<file path="config.mk">
export PLATFORM = asap7
export DESIGN_NAME = adc_sample_averager
export DESIGN_NICKNAME = d
export VERILOG_FILES = /design/src/rtl/adc_sample_averager.sv
export SDC_FILE = /design/constraint.sdc
export NUM_CORES = 1
export LEC_CHECK = 0
export ABC_AREA = 1
export BUFFER_PORTS_ARGS = -buffer_cell BUFx2_ASAP7_75t_R
export CORE_MARGIN = 1.2
export CORE_UTILIZATION = 61
export CORNER = TC
export CTS_BUF_LIST = BUFx2_ASAP7_75t_R
export CTS_CLUSTER_DIAMETER = 15
export DETAILED_ROUTE_END_ITERATION = 7
export GPL_TIMING_DRIVEN = 1
export PLACE_DENSITY = 0.9
export SLEW_MARGIN = 20
export SYNTH_ARGS = -nofsm -noshare
export SYNTH_HDL_FRONTEND = slang
export SYNTH_SLANG_ARGS = --single-unit
</file>
<file path="constraint.sdc">
# times in ps, capacitances in fF
create_clock -name clk -period 330 [get_ports clk]
set_input_delay 33 -clock clk [delete_from_list [all_inputs] [get_ports clk]]
set_output_delay 33 -clock clk [all_outputs]
set_load 1 [all_outputs]
</file>
<file path="src/rtl/adc_sample_averager.sv">
// adc_sample_averager: block-averages ADC conversions onto a valid/ready port.
// Optional block min/max outputs are enabled by defining ADC_AVG_MINMAX_EN.
module adc_sample_averager #(
  parameter int DATA_W = 10,
  parameter int LOG2_N = 3
) (
  input  logic              clk,
  input  logic              rst_n,
  input  logic              in_done,
  input  logic [DATA_W-1:0] in_data,
  input  logic              clear,
  output logic              out_valid,
  input  logic              out_ready,
  output logic [DATA_W-1:0] out_avg,
`ifdef ADC_AVG_MINMAX_EN
  output logic [DATA_W-1:0] out_min,
  output logic [DATA_W-1:0] out_max,
`endif
  output logic              overrun
);

  localparam int ACC_W = DATA_W + LOG2_N;
  localparam int CNT_W = (LOG2_N > 0) ? LOG2_N : 1;
  localparam int N     = 1 << LOG2_N;
  localparam logic [CNT_W-1:0] CNT_LAST = CNT_W'(N - 1);

  typedef enum logic {
    S_EMPTY = 1'b0,
    S_FULL  = 1'b1
  } state_t;

  state_t            r_state;
  logic              r_done_q;
  logic [ACC_W-1:0]  r_acc;
  logic [CNT_W-1:0]  r_cnt;
  logic              r_valid;
  logic [DATA_W-1:0] r_avg;
  logic              r_overrun;

  logic              w_take;
  logic              w_last;
  logic              w_xfer;
  logic [ACC_W-1:0]  w_sum;
  logic [DATA_W-1:0] w_avg;

`ifdef ADC_AVG_MINMAX_EN
  logic [DATA_W-1:0] r_min;
  logic [DATA_W-1:0] r_max;
  logic [DATA_W-1:0] r_omin;
  logic [DATA_W-1:0] r_omax;
  logic [DATA_W-1:0] w_bmin;
  logic [DATA_W-1:0] w_bmax;
  logic              w_first;
`endif

  // Sample strobe, block-end detect and the truncated block average.
  always_comb begin
    w_take = in_done && !r_done_q && !clear;
    w_last = w_take && (r_cnt == CNT_LAST);
    w_xfer = r_valid && out_ready;
    w_sum  = r_acc + ACC_W'(in_data);
    w_avg  = DATA_W'(w_sum >> LOG2_N);
  end

`ifdef ADC_AVG_MINMAX_EN
  // Running extremes including the sample being taken this cycle.
  always_comb begin
    w_first = (r_cnt == '0);
    w_bmin  = r_min;
    w_bmax  = r_max;
    if (w_first || (in_data < r_min)) begin
      w_bmin = in_data;
    end
    if (w_first || (in_data > r_max)) begin
      w_bmax = in_data;
    end
  end
`endif

  // Rising-edge history of in_done; keeps updating during clear.
  always_ff @(posedge clk or negedge rst_n) begin
    if (!rst_n) begin
      r_done_q <= 1'b0;
    end else begin
      r_done_q <= in_done;
    end
  end

  // Block accumulator and sample counter; a block end restarts both.
  always_ff @(posedge clk or negedge rst_n) begin
    if (!rst_n) begin
      r_acc <= '0;
      r_cnt <= '0;
    end else if (clear) begin
      r_acc <= '0;
      r_cnt <= '0;
    end else if (w_last) begin
      r_acc <= '0;
      r_cnt <= '0;
    end else if (w_take) begin
      r_acc <= w_sum;
      r_cnt <= r_cnt + CNT_W'(1);
    end
  end

`ifdef ADC_AVG_MINMAX_EN
  // Running min/max; the first sample of each block reseeds them.
  always_ff @(posedge clk or negedge rst_n) begin
    if (!rst_n) begin
      r_min <= '0;
      r_max <= '0;
    end else if (clear) begin
      r_min <= '0;
      r_max <= '0;
    end else if (w_take) begin
      r_min <= w_bmin;
      r_max <= w_bmax;
    end
  end
`endif

  // Output holding register: EMPTY/FULL with sticky overrun on a drop.
  always_ff @(posedge clk or negedge rst_n) begin
    if (!rst_n) begin
      r_state   <= S_EMPTY;
      r_valid   <= 1'b0;
      r_avg     <= '0;
      r_overrun <= 1'b0;
`ifdef ADC_AVG_MINMAX_EN
      r_omin    <= '0;
      r_omax    <= '0;
`endif
    end else if (clear) begin
      r_state   <= S_EMPTY;
      r_valid   <= 1'b0;
      r_avg     <= '0;
      r_overrun <= 1'b0;
`ifdef ADC_AVG_MINMAX_EN
      r_omin    <= '0;
      r_omax    <= '0;
`endif
    end else begin
      unique case (r_state)
        S_EMPTY: begin
          if (w_last) begin
            r_state <= S_FULL;
            r_valid <= 1'b1;
            r_avg   <= w_avg;
`ifdef ADC_AVG_MINMAX_EN
            r_omin  <= w_bmin;
            r_omax  <= w_bmax;
`endif
          end
        end
        S_FULL: begin
          if (w_last && w_xfer) begin
            r_avg   <= w_avg;
`ifdef ADC_AVG_MINMAX_EN
            r_omin  <= w_bmin;
            r_omax  <= w_bmax;
`endif
          end else if (w_last) begin
            r_overrun <= 1'b1;
          end else if (w_xfer) begin
            r_state <= S_EMPTY;
            r_valid <= 1'b0;
          end
        end
        default: begin
          r_state <= S_EMPTY;
          r_valid <= 1'b0;
        end
      endcase
    end
  end

  assign out_valid = r_valid;
  assign out_avg   = r_avg;
  assign overrun   = r_overrun;
`ifdef ADC_AVG_MINMAX_EN
  assign out_min   = r_omin;
  assign out_max   = r_omax;
`endif

endmodule

</file>
==> results.txt, run 1 <==
Status = completed
# IOs = 27
Area grow syn2layout = 16.5%
Routed WL = 543 um
Slew Limit Headroom = 57.4%
Synthesized area per cell = 0.126 um^2
Top cell type's share of synthesized area = 35.5%
Async set-reset flop share out of synthesis = 100%
Vias per cell = 6.01
Port bufs = 26
Area of the core = 50.4 um^2
CTS tree = done
Clock Sinks = 30
Clock latency on the worst-skew pair = 52 ps
Slowest stage cell, crit path = DFFASRHQNx1
Die area = 93.1 um^2
# Max-Cap Violations = 0
Hold Slack = 13.3 ps
Crit path launch type = flop
Sequential area share after synthesis = 35.5%
Iter 0 DRT Violations = 41
Antenna Nets Post-Route = 0
Count leader, synth = INVx1
Total negative slack = 0 ps
WP buf/inv = 3
Hold/Removal Path Class = in2reg
Number of fill cells = 258
Cell area after layout = 37.3 um^2
Max Clk Rate = 3260 MHz
Slowest cell delay on critical path = 61 ps
Final net count = 334
Global Route Usage Sum = 8.15%
CP required = 362 ps
Worst Setup SP = r_acc[0]$_DFFE_PN0P_
Residual DRC = 0
Routability cong. = 0.515
WL per Instance = 1.46 um
Root buffer cell = BUFx2
Largest delay share family, worst path = compound AO/OA/AOI/OAI gates
Main synth FF type = DFFASRHQNx1
Leak = 24.8 nW
FP Rows = 26
Critical path arrival = 339 ps
Worst slew pin tran = 136 ps
Mapped Cells = 254
CTS max path bufs = 2
Die Span X = 9.65 um
Clock skew = 4.81 ps
Number of diodes = 0
Setup Buffers After CTS = 0
Top area cells in the synthesized netlist = DFFASRHQNx1 35%, OAI21x1 9.8%, NAND2x1 9.0%
Max VDD drop = 2220 uV
Yosys reg bits = 30
CTS buffer count = 5
Final global-route overflow total = 0
Area leader, netlist = DFFASRHQNx1
Vias in the first global route = 2159
Synth cell types = 28
Yosys Warn Count = 1
# setup viols final = 0
Fin. Hold Viols = 0
Total chip power = 0.333 mW
RSZ-0062 raised after global routing = false
Util after Layout = 74.1%
Share of cells above drive strength 1 = 24.5%
Period minus WS final = 306 ps
Largest net degree at the start of global routing = 31
First-pass DRT Iterations = 3
HPWL after DPL = 442 um
Clock transition at path regs = 31 ps
Min-Delay Startpoint = in_done
Worst-path cell chain = INVx1 > NAND2x1 > INVx1 > FAx1 > INVx1 > OAI21x1 > OAI21x1 > AOI21x1 > OAI21x1 > XOR2x2 > OAI21x1
Pins Over Slew Limit = 0
Via count = 2231
Worst r2r src = r_acc[0]$_DFFE_PN0P_
CP endpoint kind = flop
Pwr per Cell Area = 8930 mW/mm^2
H-tree depth = 2
Global-route wire length before repair = 954 um
Initial Util = 63.6%
Final Cycle Share = 92.8%
Die Y = 9.65 um
Crit path top cell by count = OAI21x1
Synth top cells by count = 50 x INVx1, 33 x NAND2x1, 30 x DFFASRHQNx1
CP max FO = 5
Cell area after placement = 36.5 um^2
Synthesized area = 32.1 um^2
Setup CP Type = reg2reg
[timing repair]
action / 4_1_cts / 5_1_grt
resized for setup: 0 / 0
setup endpoints to repair: 0 / 0
hold buffers: 4 / 0
hold endpoints to repair: 3 / 0
[placed cells by master (no fill, tap or decap)]
master,instances
INVx2,9
BUFx2,35
INVx6,1
AND3x1,9
OAI21x1,27
XNOR2x1,1
OA21x2,2
AO32x1,2
XOR2x1,1
BUFx3,2
NOR3x1,2
AND2x2,10
INVx4,2
DFFASRHQNx1,30
OAI22x1,4
NAND3x1,2
INVx1,50
AOI22x1,1
XOR2x2,6
NAND2x1,33
OR3x1,3
NOR2x1,14
AO21x1,11
NAND2x2,5
NOR2x2,6
TIEHIx1,30
FAx1,1
AOI21x1,20
[tightest hold or removal path: stages]
cell,delay [ps]
BUFx2,15
BUFx2,19
BUFx2,18
[per-stage QoR]
| stage | worst slack (ps) | instances |
|---|---|---|
| global route | 10.8 | 371 |
| global placement | 32.3 | 359 |
| CTS | 24.0 | 371 |
| detailed placement | 24.9 | 359 |
| floorplan | 41.0 | 283 |
| finish | 23.6 | 371 |
[routing by layer]
layer  part of all wire [%]  global-route usage (%)  vias up  wire length (um)
M2                       35                    17.9     1188               192
M1                        -                       -      882                 -
M3                       49                    16.5      139               266
M4                       11                    2.43       22                60
M5                      4.4                    2.72        0                24
M7                        0                       0        -                 0
M6                        0                       0        0                 0
[area by class of cell]
cell class	instances	area [um^2]	share of cell area (%)
sequential	30	11.4	30.5
inverter	59	2.80	7.50
tap	52	1.52	4.06
multi-input combinational	160	17.4	46.6
clock buffer	5	0.365	0.976
clock inverter	3	0.204	0.547
timing repair buffer	32	2.36	6.33
tie	30	1.31	3.51
[flip-flops by register name, summed over array words and instances (netlist names)]
name / cells
r_acc: 13
out_avg: 10
r_cnt: 3
out_valid: 1
overrun: 1
r_done_q: 1
r_state: 1
[worst paths after layout]
check                           slack (ps)                endpoint  cells past startpoint
worst max-delay path                    24  out_avg[7]$_DFFE_PN0P_                     11
worst min-delay path                    13      r_done_q$_DFF_PN0_                      3
worst max register to register          24  out_avg[7]$_DFFE_PN0P_                     11
worst min register to register          65    r_acc[5]$_DFFE_PN0P_                      1
max in group asynchronous              282   r_acc[11]$_DFFE_PN0P_                      2
min in group asynchronous               14  out_avg[1]$_DFFE_PN0P_                      2
[logic make-up after synthesis]
logic type | after synthesis | share of synthesized area, %
buf+inv | 63 | 10.1
xor+xnor | 8 | 4.09
simple gates | 84 | 25.8
fa+ha+maj | 1 | 0.637
flops | 30 | 35.5
other cells | 1 | 0.136
compound gates | 67 | 23.7
[power by group]
group	switching [mW]	leakage [nW]	internal (mW)
Clock	0.0391	0.546	0.0184
Combinational	0.107	19.6	0.0610
Sequential	0.0126	4.68	0.0952
(Power assumes the default switching activity.)
==> inputs of run 2 (changes only) <==
--- a/config.mk
+++ b/config.mk
@@ -5,16 +5,14 @@
 export SDC_FILE = /design/constraint.sdc
 export NUM_CORES = 1
 export LEC_CHECK = 0
-export ABC_AREA = 1
 export BUFFER_PORTS_ARGS = -buffer_cell BUFx2_ASAP7_75t_R
 export CORE_MARGIN = 1.2
-export CORE_UTILIZATION = 61
+export CORE_UTILIZATION = 60
 export CORNER = TC
 export CTS_BUF_LIST = BUFx2_ASAP7_75t_R
-export CTS_CLUSTER_DIAMETER = 15
 export DETAILED_ROUTE_END_ITERATION = 7
 export GPL_TIMING_DRIVEN = 1
-export PLACE_DENSITY = 0.9
+export PLACE_DENSITY = 0.89
 export SLEW_MARGIN = 20
 export SYNTH_ARGS = -nofsm -noshare
 export SYNTH_HDL_FRONTEND = slang
==> run 2 against run 1 <==
The run now ends with setup timing unresolved; non-clock buffer count increased by 13; worst setup slack got worse by 43 ps; combinational power increased by 74%; total power increased by 51%; die area decreased by 4.9%; core utilization increased by 2.2 points; critical path depth decreased by 1; critical path type unchanged; largest cell class unchanged; highest routed layer unchanged.
==> results.txt, run 2 <==
First-pass DRT Iterations = 4 (was 3)
Max VDD drop = 3270 uV (was 2220 uV)
Critical Path End = out_avg[9]$_DFFE_PN0P_ (was out_avg[7]$_DFFE_PN0P_)
# IOs = 27 (unchanged)
Global Route Usage Sum = 7.70% (was 8.15%)
Hold/Removal Path Class = in2async (was in2reg)
Largest reg by FF count = r_acc (unchanged)
Clock latency on the worst-skew pair = 50 ps (was 52 ps)
Clock transition at path regs = 30 ps (was 31 ps)
Pins Over Slew Limit = 0 (unchanged)
Share of cells above drive strength 1 = 39.2% (was 24.5%)
Max FFs per register = 13 (unchanged)
Max Clk Rate = 2860 MHz (was 3260 MHz)
Commonest cells after routing, fill and taps aside = 35 x BUFx2, 30 x DFFASRHQNx1, 30 x TIEHIx1 (was 50 x INVx1, 35 x BUFx2, 33 x NAND2x1)
CP endpoint kind = flop (unchanged)
FP Rows = 25 (was 26)
Die area = 88.6 um^2 (was 93.1 um^2)
Root buffer cell = BUFx2 (unchanged)
Synthesized area = 29.5 um^2 (was 32.1 um^2)
Commonest non-fill, non-tap cell in the layout = BUFx2 (was INVx1)
R2R depth = 10 (was 11)
Slew Limit Headroom = 60.3% (was 57.4%)
R2R setup slack = -19 ps (was 24 ps)
Crit path launch type = flop (unchanged)
Util after Layout = 76.2% (was 74.1%)
Global-route wire length before repair = 878 um (was 954 um)
Critical path arrival = 384 ps (was 339 ps)
DP Cell Count = 318 (was 359)
Cell depth of the worst setup path = 10 (was 11)
Fin. Hold Viols = 0 (unchanged)
# setup viols final = 7 (was 0)
Yosys reg bits = 30 (unchanged)
CTS resizes = 0 (unchanged)
Port bufs = 26 (unchanged)
Slowest cell delay on critical path = 65 ps (was 61 ps)
Worst r2r src = r_acc[0]$_DFFE_PN0P_ (unchanged)
Iter 0 DRT Violations = 36 (was 41)
Count leader, synth = DFFASRHQNx1 (was INVx1)
CP max FO = 6 (was 5)
Slowest stage cell, crit path = DFFASRHQNx1 (unchanged)
Main synth FF type = DFFASRHQNx1 (unchanged)
Total negative slack = -101 ps (was 0 ps)
Synth top cells by count = 30 x DFFASRHQNx1, 29 x INVx1, 14 x AO21x1 (was 50 x INVx1, 33 x NAND2x1, 30 x DFFASRHQNx1)
Synthesized area per cell = 0.142 um^2 (was 0.126 um^2)
Async set-reset flop share out of synthesis = 100% (unchanged)
H-tree depth = 2 (unchanged)
HPWL after DPL = 415 um (was 442 um)
WP buf/inv = 2 (was 3)
Top area cells in the synthesized netlist = DFFASRHQNx1 39%, XNOR2x2 6.0%, OAI22x1 4.4% (was DFFASRHQNx1 35%, OAI21x1 9.8%, NAND2x1 9.0%)
Area of the core = 47.0 um^2 (was 50.4 um^2)
Adder-cell share of the synthesized area = 1.58% (was 0.637%)
# Max-Cap Violations = 0 (unchanged)
Status = finished with violations (was completed)
Period minus WS final = 349 ps (was 306 ps)
Antenna Nets Post-Route = 0 (unchanged)
Largest net degree at the start of global routing = 31 (unchanged)
Vias per cell = 6.52 (was 6.01)
Routability cong. = 0.506 (was 0.515)
Final setup margin = -19.2 ps (was 23.6 ps)
WL per Instance = 1.59 um (was 1.46 um)
Worst Setup SP = r_acc[0]$_DFFE_PN0P_ (unchanged)
Synth cell types = 38 (was 28)
Sequential area share after synthesis = 38.6% (was 35.5%)
RSZ-0062 raised after global routing = true (was false)
Number of diodes = 0 (unchanged)
Area leader, netlist = DFFASRHQNx1 (unchanged)
CTS max path bufs = 2 (unchanged)
Reg2Reg Capture Point = out_avg[9]$_DFFE_PN0P_ (was out_avg[7]$_DFFE_PN0P_)
Via count = 2170 (was 2231)
CTS tree = done (unchanged)
M2 WL = 190 um (was 192 um)
Compound-Gate Fraction of Synth Area = 23.7% (about the same)
Routed WL = 529 um (was 543 um)
CTS buffer count = 5 (unchanged)
Die Y = 9.41 um (was 9.65 um)
DR WL M3 = 272 um (was 266 um)
Vias in the first global route = 1976 (was 2159)
Worst slew pin tran = 127 ps (was 136 ps)
XOR/XNOR Fraction of Synth Area = 11.0% (was 4.09%)
Failing checks = setup timing
Yosys Warn Count = 1 (unchanged)
Largest delay share family, worst path = compound AO/OA/AOI/OAI gates (unchanged)
Final Cycle Share = 106% (was 92.8%)
Residual DRC = 0 (unchanged)
Post-synthesis simple-gate area fraction = 18.9% (was 25.8%)
Pwr per Cell Area = 14000 mW/mm^2 (was 8930 mW/mm^2)
Clock Sinks = 30 (unchanged)
Leak = 24.3 nW (was 24.8 nW)
Area grow syn2layout = 21.5% (was 16.5%)
Post-Layout Cell Count = 333 (was 371)
Mapped Cells = 207 (was 254)
Initial Util = 62.7% (was 63.6%)
Die Span X = 9.41 um (was 9.65 um)
Clock skew = 4.24 ps (was 4.81 ps)
M4 wire len = 47 um (was 60 um)
Final net count = 298 (was 334)
Largest family of logic cells by synthesized area = compound AO/OA/AOI/OAI gates (was simple AND/OR/NAND/NOR gates)
CP required = 365 ps (was 362 ps)
Worst-path cell chain = INVx1 > AND2x2 > FAx1 > INVx1 > AO211x2 > AND5x2 > AO21x2 > AO21x2 > AND5x1 > AO221x2 (was INVx1 > NAND2x1 > INVx1 > FAx1 > INVx1 > OAI21x1 > OAI21x1 > AOI21x1 > OAI21x1 > XOR2x2 > OAI21x1)
Final global-route overflow total = 0 (unchanged)
Top cell type's share of synthesized area = 38.6% (was 35.5%)
Setup CP Type = reg2reg (unchanged)
run 2: worst min-delay path by stage:
stage	end	slack (ps)	depth (start not counted)
after floorplan	out_avg[0]$_DFFE_PN0P_	12	0
after global placement	r_done_q$_DFF_PN0_	41	1
after detailed placement	r_done_q$_DFF_PN0_	42	1
after CTS	out_avg[1]$_DFFE_PN0P_	0.02	1
after global routing	r_done_q$_DFF_PN0_	14	3
final	out_avg[1]$_DFFE_PN0P_	14	2
run 2: layout make-up:
type	count	area, um^2
repair buffers	45	3.51
clock buffers	6	0.437
tie cells	30	1.31
clock inverters	2	0.117
fillers	234	11.2
inverters	30	1.34
well taps	50	1.46
flip-flops and latches	30	11.4
multi-input cells	140	16.3
run 2: report_power, final:
part           switching (mW)  total [mW]  internal, mW
logic                   0.129       0.292         0.163
registers              0.0287       0.153         0.124
clock network          0.0378      0.0577        0.0199
run 2: worst reg2reg max path, stage delays in order, from the launching register on:
cell	delay, ps
DFFASRHQNx1	65
INVx1	17
AND2x2	24
FAx1	21
INVx1	19
AO211x2	28
AND5x2	42
AO21x2	25
AO21x2	31
AND5x1	39
AO221x2	23
run 2: kinds of logic after synthesis:
family / count (synthesis)
compound gates: 59
simple gates: 58
buf+inv: 36
flops: 30
xor+xnor: 20
fa+ha+maj: 3
other cells: 1
run 2: metal layers:
layer | track usage, % | vias up | part of all wire [%]
M7 | 0 | - | 0
M2 | 16.4 | 1201 | 36
M6 | 0 | 0 | 0
M4 | 2.59 | 19 | 8.9
M1 | - | 829 | -
M3 | 15.9 | 121 | 51
M5 | 2.46 | 0 | 3.4
run 2: per-stage QoR:
step,setup slack (ps),cell area [um^2],power (mW),hold slack [ps]
floorplan,-14.9,30.8,0.386,11.8
global placement,-11.8,34.7,0.435,41.2
detailed placement,-20.5,34.7,0.439,41.6
CTS,-19.7,35.6,0.499,0.0185
global route,-27.5,35.8,0.521,14.4
finish,-19.2,35.8,0.502,13.9
run 2: what timing repair did:
| item | CTS | global route |
|---|---|---|
| setup buffers | 2 | 2 |
| setup endpoints to repair | 7 | 8 |
| endpoints found under the hold margin | 1 | 1 |
| gates cloned | 0 | 0 |
| hold buffers | 2 | 1 |
| pin swaps | 7 | 3 |
==> inputs of run 3 (changes only) <==
--- a/config.mk
+++ b/config.mk
@@ -7,12 +7,12 @@
 export LEC_CHECK = 0
 export BUFFER_PORTS_ARGS = -buffer_cell BUFx2_ASAP7_75t_R
 export CORE_MARGIN = 1.2
-export CORE_UTILIZATION = 60
+export CORE_UTILIZATION = 65
 export CORNER = TC
 export CTS_BUF_LIST = BUFx2_ASAP7_75t_R
 export DETAILED_ROUTE_END_ITERATION = 7
 export GPL_TIMING_DRIVEN = 1
-export PLACE_DENSITY = 0.89
+export PLACE_DENSITY = 0.95
 export SLEW_MARGIN = 20
 export SYNTH_ARGS = -nofsm -noshare
 export SYNTH_HDL_FRONTEND = slang
==> constraint.sdc (replaced) <==
# times in ps, capacitances in fF
create_clock -name clk -period 410 [get_ports clk]
set_input_delay 41 -clock clk [delete_from_list [all_inputs] [get_ports clk]]
set_output_delay 41 -clock clk [all_outputs]
set_load 1 [all_outputs]
==> run 3 against run 2 <==
The flow now finishes without violations; die area decreased by 5.8%; routed wire length is 0.57% higher; clock skew rose by 0.21 ps; design area shrank 3.9%; largest power group unchanged.
==> results.txt, run 3 (same netlist as run 2, synthesis figures left out) <==
Die Span X = 9.14 um (was 9.41 um)
Worst Setup SP = r_acc[0]$_DFFE_PN0P_ (unchanged)
Worst r2r src = r_acc[0]$_DFFE_PN0P_ (unchanged)
Clock Sinks = 30 (unchanged)
CTS buffer count = 5 (unchanged)
Pins Over Slew Limit = 0 (unchanged)
Port bufs = 26 (unchanged)
Vias per cell = 6.81 (was 6.52)
Period minus WS final = 376 ps (was 349 ps)
Share of cells above drive strength 1 = 35.6% (was 39.2%)
Fin. Hold Viols = 0 (unchanged)
Slew Limit Headroom = 60.0% (was 60.3%)
Max Clk Rate = 2660 MHz (was 2860 MHz)
Clock transition at path regs = 31 ps (was 30 ps)
WL per Instance = 1.69 um (was 1.59 um)
Die area = 83.5 um^2 (was 88.6 um^2)
# setup viols final = 0 (was 7)
Critical path arrival = 412 ps (was 384 ps)
Critical Path End = out_avg[9]$_DFFE_PN0P_ (unchanged)
Number of diodes = 0 (unchanged)
Residual DRC = 0 (unchanged)
First-pass DRT Iterations = 3 (was 4)
Pre-CTS WS = 39.8 ps (was -20.5 ps)
Worst-path cell chain = INVx1 > AND2x2 > FAx1 > INVx1 > AO221x2 > AND5x2 > AO21x2 > AO21x2 > AND5x1 > AO221x2 (was INVx1 > AND2x2 > FAx1 > INVx1 > AO211x2 > AND5x2 > AO21x2 > AO21x2 > AND5x1 > AO221x2)
# Max-Cap Violations = 0 (unchanged)
CP endpoint kind = flop (unchanged)
RSZ-0062 raised after global routing = false (was true)
Iter 0 DRT Violations = 30 (was 36)
CTS max path bufs = 2 (unchanged)
Clock skew = 4.45 ps (was 4.24 ps)
Clock latency on the worst-skew pair = 52 ps (was 50 ps)
Max FFs per register = 13 (unchanged)
CP required = 446 ps (was 365 ps)
R2R depth = 10 (unchanged)
Final net count = 282 (was 298)
Largest reg by FF count = r_acc (unchanged)
Area grow syn2layout = 16.7% (was 21.5%)
Initial Util = 68.5% (was 62.7%)
Final Cycle Share = 91.8% (was 106%)
H-tree depth = 2 (unchanged)
Commonest non-fill, non-tap cell in the layout = BUFx2 (unchanged)
Final global-route overflow total = 0 (unchanged)
CTS resizes = 0 (unchanged)
Via count = 2145 (was 2170)
HPWL after DPL = 411 um (was 415 um)
# IOs = 27 (unchanged)
Leak = 22.3 nW (was 24.3 nW)
Routability cong. = 0.499 (was 0.506)
Setup Buffers After CTS = 0 (was 2)
Vias in the first global route = 1938 (was 1976)
Reg2Reg Capture Point = out_avg[9]$_DFFE_PN0P_ (unchanged)
Antenna Nets Post-Route = 0 (unchanged)
Max VDD drop = 2420 uV (was 3270 uV)
Total negative slack = 0 ps (was -101 ps)
Setup CP Type = reg2reg (unchanged)
Pwr per Cell Area = 11300 mW/mm^2 (was 14000 mW/mm^2)
Final setup margin = 33.8 ps (was -19.2 ps)
Hold/Removal Path Class = in2async (unchanged)
Worst slew pin tran = 128 ps (was 127 ps)
R2R setup slack = 34 ps (was -19 ps)
CTS tree = done (unchanged)
Largest net degree at the start of global routing = 31 (unchanged)
Status = completed (was finished with violations)
Root buffer cell = BUFx2 (unchanged)
Die Y = 9.14 um (was 9.41 um)
Crit path launch type = flop (unchanged)
Slowest cell delay on critical path = 66 ps (was 65 ps)
CP max FO = 6 (unchanged)
Area of the core = 43.0 um^2 (was 47.0 um^2)
Commonest cells after routing, fill and taps aside = 32 x BUFx2, 30 x DFFASRHQNx1, 30 x TIEHIx1 (was 35 x BUFx2, 30 x DFFASRHQNx1, 30 x TIEHIx1)
FP Rows = 24 (was 25)
Routed WL = 532 um (was 529 um)
Global-route wire length before repair = 868 um (was 878 um)
Slowest stage cell, crit path = DFFASRHQNx1 (unchanged)
Global Route Usage Sum = 7.84% (was 7.70%)
[run 3: cell count changes in the layout (fill, tap and decap cells not counted)]
cell	change
BUFx3	-14
INVx4	+1
BUFx2	-3
[run 3: layout make-up]
class,instances,area (um^2)
multi-input combinational,140,16.3
sequential,30,11.4
fill,187,8.62
timing repair buffer,29,2.14
tap,48,1.40
inverter,30,1.34
tie,30,1.31
clock buffer,5,0.365
clock inverter,3,0.204
[run 3: timing repair]
item / CTS / global route
hold endpoints to repair: 1 / 0
hold buffers: 1 / 0
endpoints found under the setup margin: 0 / 0
[run 3: worst max-delay path, delay by kind of cell (launching register included)]
kind,cells,cell delay [ps]
buffers and inverters,2,39
AOI/OAI and AO/OA,4,118
adders and majority gates,1,23
and+or+nand+nor,3,112
DFF,1,66
[run 3: worst min path at each step]
stage             from                     end
6_report         rst_n     overrun$_DFFE_PN0P_
5_1_grt        in_done      r_done_q$_DFF_PN0_
4_1_cts        in_done      r_done_q$_DFF_PN0_
3_5_place_dp   in_done      r_done_q$_DFF_PN0_
3_3_place_gp   in_done      r_done_q$_DFF_PN0_
2_1_floorplan    rst_n  out_avg[0]$_DFFE_PN0P_
[run 3: power by group]
group          internal [mW]  switching, mW  total (mW)
registers             0.0997         0.0237       0.123
clock network         0.0148         0.0319      0.0467
logic                  0.118          0.101       0.219
total                  0.233          0.156       0.389
[run 3: stage by stage]
| step | total power, mW | area, um^2 | hold slack [ps] | utilization [%] | instances |
|---|---|---|---|---|---|
| after detailed placement | 0.344 | 33.8 | 49.9 | 78.5 | 306 |
| after global routing | 0.404 | 34.4 | 2.69 | 80.0 | 315 |
| final | 0.389 | 34.4 | 5.95 | 80.0 | 315 |
| after floorplan | 0.311 | 30.8 | 19.8 | - | 236 |
| after global placement | 0.340 | 33.8 | 49.1 | 78.5 | 306 |
| after CTS | 0.389 | 34.4 | 5.04 | 80.0 | 315 |
[run 3: metal layers]
| metal | share of wire [%] | vias to the layer above | wire length [um] | global-route usage [%] |
|---|---|---|---|---|
| M7 | 0 | - | 0 | 0 |
| M6 | 0 | 0 | 0 | 0 |
| M2 | 35 | 1187 | 187 | 16.8 |
| M5 | 3.2 | 0 | 17 | 2.67 |
| M3 | 52 | 140 | 274 | 16.2 |
| M4 | 9.8 | 23 | 52 | 2.28 |
| M1 | - | 795 | - | - |
